==> config.mk <==
export PLATFORM = ihp-sg13g2
export DESIGN_NAME = branch_target_predictor
export DESIGN_NICKNAME = d
export VERILOG_FILES = /design/src/rtl/branch_target_predictor.sv
export SDC_FILE = /design/constraint.sdc
export NUM_CORES = 2
export LEC_CHECK = 0
export ABC_AREA = 0
export BUFFER_PORTS_ARGS = -buffer_cell sg13g2_buf_2
export CAP_MARGIN = 10
export CORE_MARGIN = 20
export CORE_UTILIZATION = 60
export CTS_CLUSTER_DIAMETER = 30
export DETAILED_ROUTE_END_ITERATION = 7
export PLACE_DENSITY = 0.81
export SLEW_MARGIN = 15
export SYNTH_ARGS = -nofsm -noshare
export SYNTH_HDL_FRONTEND = slang
export SYNTH_SLANG_ARGS = --single-unit
==> constraint.sdc <==
create_clock -name clk -period 5.6 [get_ports clk]
set_input_delay 0.56 -clock clk [delete_from_list [all_inputs] [get_ports clk]]
set_output_delay 0.56 -clock clk [all_outputs]
set_load 0.02 [all_outputs]
==> src/rtl/branch_target_predictor.sv <==
// branch_target_predictor: direct-mapped BTB with saturating counters and misprediction statistics
module branch_target_predictor #(
  parameter int ENTRIES      = 16,
  parameter int COUNTER_BITS = 2,
  parameter int MODE         = 1,
  parameter int STAT_BITS    = 32
) (
  input  logic                 clk,
  input  logic                 rst_n,
  input  logic [31:0]          lookupPC,
  output logic                 hit,
  output logic                 predTaken,
  output logic [31:0]          predTarget,
  input  logic                 updValid,
  input  logic [31:0]          updPC,
  input  logic                 updTaken,
  input  logic [31:0]          updTarget,
  input  logic                 updPredTaken,
  input  logic [31:0]          updPredTarget,
  output logic                 mispredict,
  input  logic                 flush,
  output logic [STAT_BITS-1:0] branchCount,
  output logic [STAT_BITS-1:0] mispredictCount
);
  localparam int IB = $clog2(ENTRIES);
  localparam int TB = 30 - IB;
  localparam logic [COUNTER_BITS-1:0] CTR_MAX = '1;
  localparam logic [COUNTER_BITS-1:0] CTR_WEAK = COUNTER_BITS'(1) << (COUNTER_BITS - 1);
  logic [ENTRIES-1:0] valid;
  logic [TB-1:0] tags [ENTRIES];
  logic [31:0] tgts [ENTRIES];
  logic [COUNTER_BITS-1:0] ctrs [ENTRIES];
  logic [IB-1:0] lk_idx, up_idx;
  logic [TB-1:0] lk_tag, up_tag;
  logic up_hit, mis;
  logic [COUNTER_BITS-1:0] up_ctr, ctr_nxt;
  assign lk_idx = lookupPC[IB+1:2];
  assign lk_tag = lookupPC[31:IB+2];
  assign up_idx = updPC[IB+1:2];
  assign up_tag = updPC[31:IB+2];
  assign hit = (MODE == 1) && valid[lk_idx] && (tags[lk_idx] == lk_tag);
  assign predTaken = hit && ctrs[lk_idx][COUNTER_BITS-1];
  assign predTarget = predTaken ? tgts[lk_idx] : 32'h0;
  assign up_hit = valid[up_idx] && (tags[up_idx] == up_tag);
  assign up_ctr = ctrs[up_idx];
  assign mis = (updPredTaken != updTaken) || (updTaken && updPredTaken && (updPredTarget != updTarget));
  // saturating counter step toward the resolved outcome
  always_comb begin
    ctr_nxt = updTaken ? ((up_ctr == CTR_MAX) ? CTR_MAX : up_ctr + 1'b1)
                       : ((up_ctr == '0) ? '0 : up_ctr - 1'b1);
  end
  // table write: flush wins over a same-cycle update; misses only allocate on taken
  always_ff @(posedge clk or negedge rst_n) begin
    if (!rst_n) begin
      valid <= '0;
      for (int i = 0; i < ENTRIES; i++) begin
        tags[i] <= '0;
        tgts[i] <= '0;
        ctrs[i] <= '0;
      end
    end else if (flush) begin
      valid <= '0;
    end else if (updValid && MODE == 1) begin
      if (up_hit) begin
        ctrs[up_idx] <= ctr_nxt;
        if (updTaken) tgts[up_idx] <= updTarget;
      end else if (updTaken) begin
        valid[up_idx] <= 1'b1;
        tags[up_idx] <= up_tag;
        tgts[up_idx] <= updTarget;
        ctrs[up_idx] <= CTR_WEAK;
      end
    end
  end
  // misprediction flag and saturating statistics, independent of mode and flush
  always_ff @(posedge clk or negedge rst_n) begin
    if (!rst_n) begin
      mispredict <= 1'b0;
      branchCount <= '0;
      mispredictCount <= '0;
    end else begin
      mispredict <= updValid && mis;
      if (updValid && !(&branchCount)) branchCount <= branchCount + 1'b1;
      if (updValid && mis && !(&mispredictCount)) mispredictCount <= mispredictCount + 1'b1;
    end
  end
endmodule

* Word level (Yosys, flattened, before mapping)
Index checks and enable logic that the tools add are counted.
** Storage, ports and cells
- Bits in registers :: 1041
- Bits of input ports :: 134
- Output and inout port bits :: 99
- Logic and storage cells :: 139
** Operators by class
- Add/subtract/negate cells :: 4
- Magnitude comparators :: 6
- Equal/unequal tests :: 6
- Mux-type cells :: 40
- Bitwise gates (word level) :: 8
- Reductions and logical operators :: 23
** Operators by type and width (count)
- bitwise mux 512 bit :: 1
- bitwise mux 416 bit :: 1
- binary-select mux 26 bit (select 4 bit) :: 2
- two-way mux 32 bit :: 6
- two-way mux 26 bit :: 5
- binary-select mux 32 bit (select 4 bit) :: 1
- demux 32 bit (select 4 bit) :: 1
- demux 26 bit (select 4 bit) :: 1
- adder 32 x 1 -> 32 bit, second input constant :: 2
- two-way mux 16 bit :: 4
- AND reduction 32 bit :: 2
- equality test 26 bit :: 2
- bitwise mux 32 bit :: 1
- inequality test 32 bit :: 1
- bitwise OR 16 bit :: 2
- bitwise AND 16 bit :: 1
- binary-select mux 2 bit (select 4 bit) :: 2
- two-way mux 2 bit :: 8
- NOT 16 bit :: 1
- >= comparator 5 bit, second input constant :: 2
- logical AND 1 bit :: 10
- less-than comparator 4 x 5 -> 1 bit, second input constant :: 2
- NOT 4 -> 5 bit :: 2
- AND reduction 3 bit :: 3
- 17 further kinds :: 24

* Logic depth before layout (Yosys ltp)
- Depth in word-level cells :: 9
- Gate-level depth with buffers :: 17

* Worst setup path after synthesis
No wires, ideal clock.
- Kind :: in2out
- From :: input lookupPC[3]
- To :: output predTarget[10]
- Arrival time :: 2200 ps
- Path slack :: 2840 ps
- Stages :: 11
- Buffers on the path :: 4
- Cell sequence :: buf_4 -> buf_2 -> mux4_1 -> mux4_1 -> xnor2_1 -> nand4_1 -> nor4_1 -> nand3_1 -> buf_2 -> buf_2 -> nor2b_1
** Between the ends
- Longest elaborated chain between the ends :: 8
** RTL lines
- start: declaration :: RTL line 10 : input logic [31:0] lookupPC,
- NOT 4 -> 5 bit (not written as such) :: RTL line 41, 42, 43
- binary-select mux 26 bit (select 4 bit) :: RTL line 41 : assign hit = (MODE == 1) && valid[lk_idx] && (tags[lk_idx] == lk_tag);
- two-way mux 26 bit (not written as such) (2 in series) :: RTL line 41
- equality test 26 bit :: RTL line 41
- logical AND 1 bit :: RTL line 41
- logical AND 1 bit :: RTL line 42 : assign predTaken = hit && ctrs[lk_idx][COUNTER_BITS-1];
- two-way mux 32 bit * :: RTL line 43 : assign predTarget = predTaken ? tgts[lk_idx] : 32'h0;
- end: declaration :: RTL line 13 : output logic [31:0] predTarget,
Mark *: on every way between the ends. The rest lies on a longest branch, timed or not. The select of a mux whose other input is x is not followed.

* Worst setup path in the final report
- From :: input lookupPC[4]
- To :: output predTarget[15]
Same word-level chain as after synthesis.

==> results.cfg <==
[worst_setup_path]
r2r-end = tags[336]
endpoint_kind = output pin
arrival_ns = 4.02
required_ns = 5.04
critPathLaunchType = input pin
worst-r2r-setup-slack_ns = 2.44
crit_type = in -> out
path_max_fanout = 8
rr_worst_depth = 12
reg2reg_from = tags[211]

[sta]
finalClockSkew_ns = 0.0154
fin_crit_sh_pct = 81.8
finalHoldViolCount = 0
drv_fanout = 1
finalMaxSlewViolations = 0
period_minus_slack_ns = 4.58
fmax_ghz = 0.218
worst_slew_pin_slew_ns = 1.10
slew-limit-headroom_pct = 56.0
rsz0062_at_grt = no
setup_violations = 0
fin_setup_tns_ns = 0

[drt]
wl_per_cell_microns = 47.1
firstDrtPassIters = 5
drt-initial-drc-count = 2409
ant_nets = 0
drc = 0
vias = 35000
wirelength_mm = 214
routed_via_density = 7.71

[clock_tree]
ctsHoldBuffers = 0
postCtsSetupBuffers = 0
insertion_delay_ns = 0.43
clkSinkCount = 1041
cts_root_buf = buf_16
max-clock-path-buffers = 4
cts_inserted_buffers = 343
cts.htree.levels = 6
cts_tree = done
path_clk_slew_ns = 0.02
cts-resized-gates = 0

[power]
p_sw_share_pct = 17.6
p_total_mw = 27.5
ir_worst_vdd_v = 0.00355
power_density_mw_per_mm2 = 235
p_comb_share_pct = 7.1
internal_power_mw = 22.6
seqPwrFrac_pct = 42.8
power.leakage_nw = 3870
p_sw_mw = 4.85
clockPowerShare_pct = 50.1

[logic_synthesis]
synth_ff_type = dfrbpq_1
ys_top_cells_by_area = dfrbpq_1 (53%), mux2_1 (19%), mux4_1 (16%)
ys_types = 34
synth_common_cells = dfrbpq_1 (1041), mux2_1 (1018), mux4_1 (402)
avgSynthCellArea_sq_um = 26.9
netlist_area_sq_mm = 0.0967
ys_warn_count = 1
yosysMostFrequentCell = dfrbpq_1
yosysTopAreaCellShare_pct = 52.8
syn_inst = 3588
synth_top_area_cell = dfrbpq_1
ys_ff_latch = 1041
ys_seq_area_share_pct = 52.8
synthesis.nets = 3722

[global_route]
grt_pass1_wl_mm = 312
grt_max_degree = 17
grt_usage_pct = 13.8
antenna_found_initial = 0
grt_pass1_vias = 36400
grt.overflow.total = 0

[floorplan]
fp-row-count = 105
initial_core_util_pct = 60.8
die_h_microns = 441
fp.dieArea_sq_mm = 0.195
pin_count = 233
core_sq_mm = 0.159
tap_cells = 0
die_w_microns = 441

[placed_design]
portBuffers = 228
hpwl_mm = 142
gp_congestion = 0.509

[outcome]
violations = fanout limit
status = finished, violations left

[layout]
synthToLayoutAreaGrowth_pct = 21.1
nets = 4487
drive_gt1_share_pct = 15.9
antennaDiodeCount = 0

[hold_path]
min_delay_path_depth = 1
hold_path.class = reg -> reg
hold_end = mispredictCount[12]
hp-start = mispredictCount[12]

[flow_run]
drv_cap = 0
==> layout make-up <==
class | instances | area, sq um
inverter | 57 | 310
timing repair buffer | 837 | 6500
clock inverter | 130 | 916
fill | 5335 | 42000
multi-input combinational | 2073 | 40600
sequential | 1041 | 51000
clock buffer | 408 | 17700
==> sequential cells by signal (all words and copies together) (netlist names) <==
register / count
tgts: 512
tags: 416
branchCount: 32
ctrs: 32
mispredictCount: 32
valid: 16
mispredict: 1
==> cells by family (layout without fill, tap and decap cells) <==
logic type | after synthesis | count (layout) | synth area share (%)
flops | 1041 | 1041 | 52.8
compound gates | 147 | 147 | 1.52
xor+xnor | 142 | 142 | 2.13
mux | 1420 | 1420 | 35.0
simple gates | 364 | 364 | 3.42
buf+inv | 474 | 1432 | 5.23
==> worst max-delay path by stage <==
stage / from / end / slack (ns) / depth (start not counted)
3_5_place_dp: lookupPC[2] / predTarget[8] / 1.06 / 14
6_report: lookupPC[4] / predTarget[15] / 1.02 / 13
2_1_floorplan: lookupPC[3] / predTarget[10] / 2.84 / 11
3_3_place_gp: lookupPC[2] / predTarget[2] / 1.12 / 14
4_1_cts: lookupPC[2] / predTarget[8] / 1.03 / 14
5_1_grt: lookupPC[2] / predTarget[7] / 0.76 / 14
==> placed cells by master (no fill, tap or decap) <==
cell type  netlist  final
a21o_1          17     17
a21oi_1         28     28
a221oi_1         5      5
a22oi_1         24     24
and2_1          10     10
and3_1           7      7
and4_1           5      5
buf_1          212    600
buf_16           9    370
buf_2          100    237
buf_8           55     38
dfrbpq_1      1041   1041
inv_1           57    114
inv_2            0     52
inv_4            0     21
mux2_1        1018   1018
mux4_1         402    402
nand2_1         60     60
nand2_2          1      1
nand2b_1        14     14
nand2b_2         1      1
nand3_1         44     44
nand3b_1         3      3
nand4_1         29     29
nor2_1          67     67
nor2b_1         49     49
nor3_1          33     33
nor3_2           3      3
nor4_1          13     13
o21ai_1         73     73
or2_1            9      9
or3_1           12     12
or4_1            4      4
xnor2_1         88     88
xor2_1          54     54
==> worst max-delay path, cell delays in order <==
cell and delay, ns:
buf_2 0.15, buf_1 0.30, buf_1 0.27, buf_1 0.25, buf_1 0.23, buf_1 0.34
buf_1 0.33, buf_1 0.40, buf_1 0.44, mux4_1 0.35, mux4_1 0.19, nor2b_1 0.08
buf_2 0.11
==> per-stage QoR <==
step                hold slack, ns  cell area, sq um  cells  util [%]  setup WS, ns
floorplan                    0.278             96700   3588         -          2.84
finish                       0.286            117000   4546      73.6          1.02
CTS                          0.249            117000   4546      73.6          1.03
detailed placement           0.284             98400   4008      61.9          1.06
global route                 0.260            117000   4546      73.6         0.763
global placement             0.278             98400   4008      61.9          1.12
==> per-layer routing <==
metal	wire (microns)	global-route usage, %	vias to the layer above
Metal4	10100	0.697	24
Metal2	112000	34.7	17500
Metal3	91700	21.3	1211
Metal1	-	-	16300
Metal5	157	0	-
==> power by group through the flow <==
stage / registers (mW) / logic (mW) / clock network [mW]
2_1_floorplan: 11.6 / 1.42 / 0
3_3_place_gp: 11.7 / 1.84 / 0
3_5_place_dp: 11.8 / 1.88 / 0
4_1_cts: 11.7 / 1.93 / 13.7
5_1_grt: 11.8 / 2.06 / 14.1
6_report: 11.8 / 1.95 / 13.8
No activity file was read; power rests on OpenSTA's default activity.
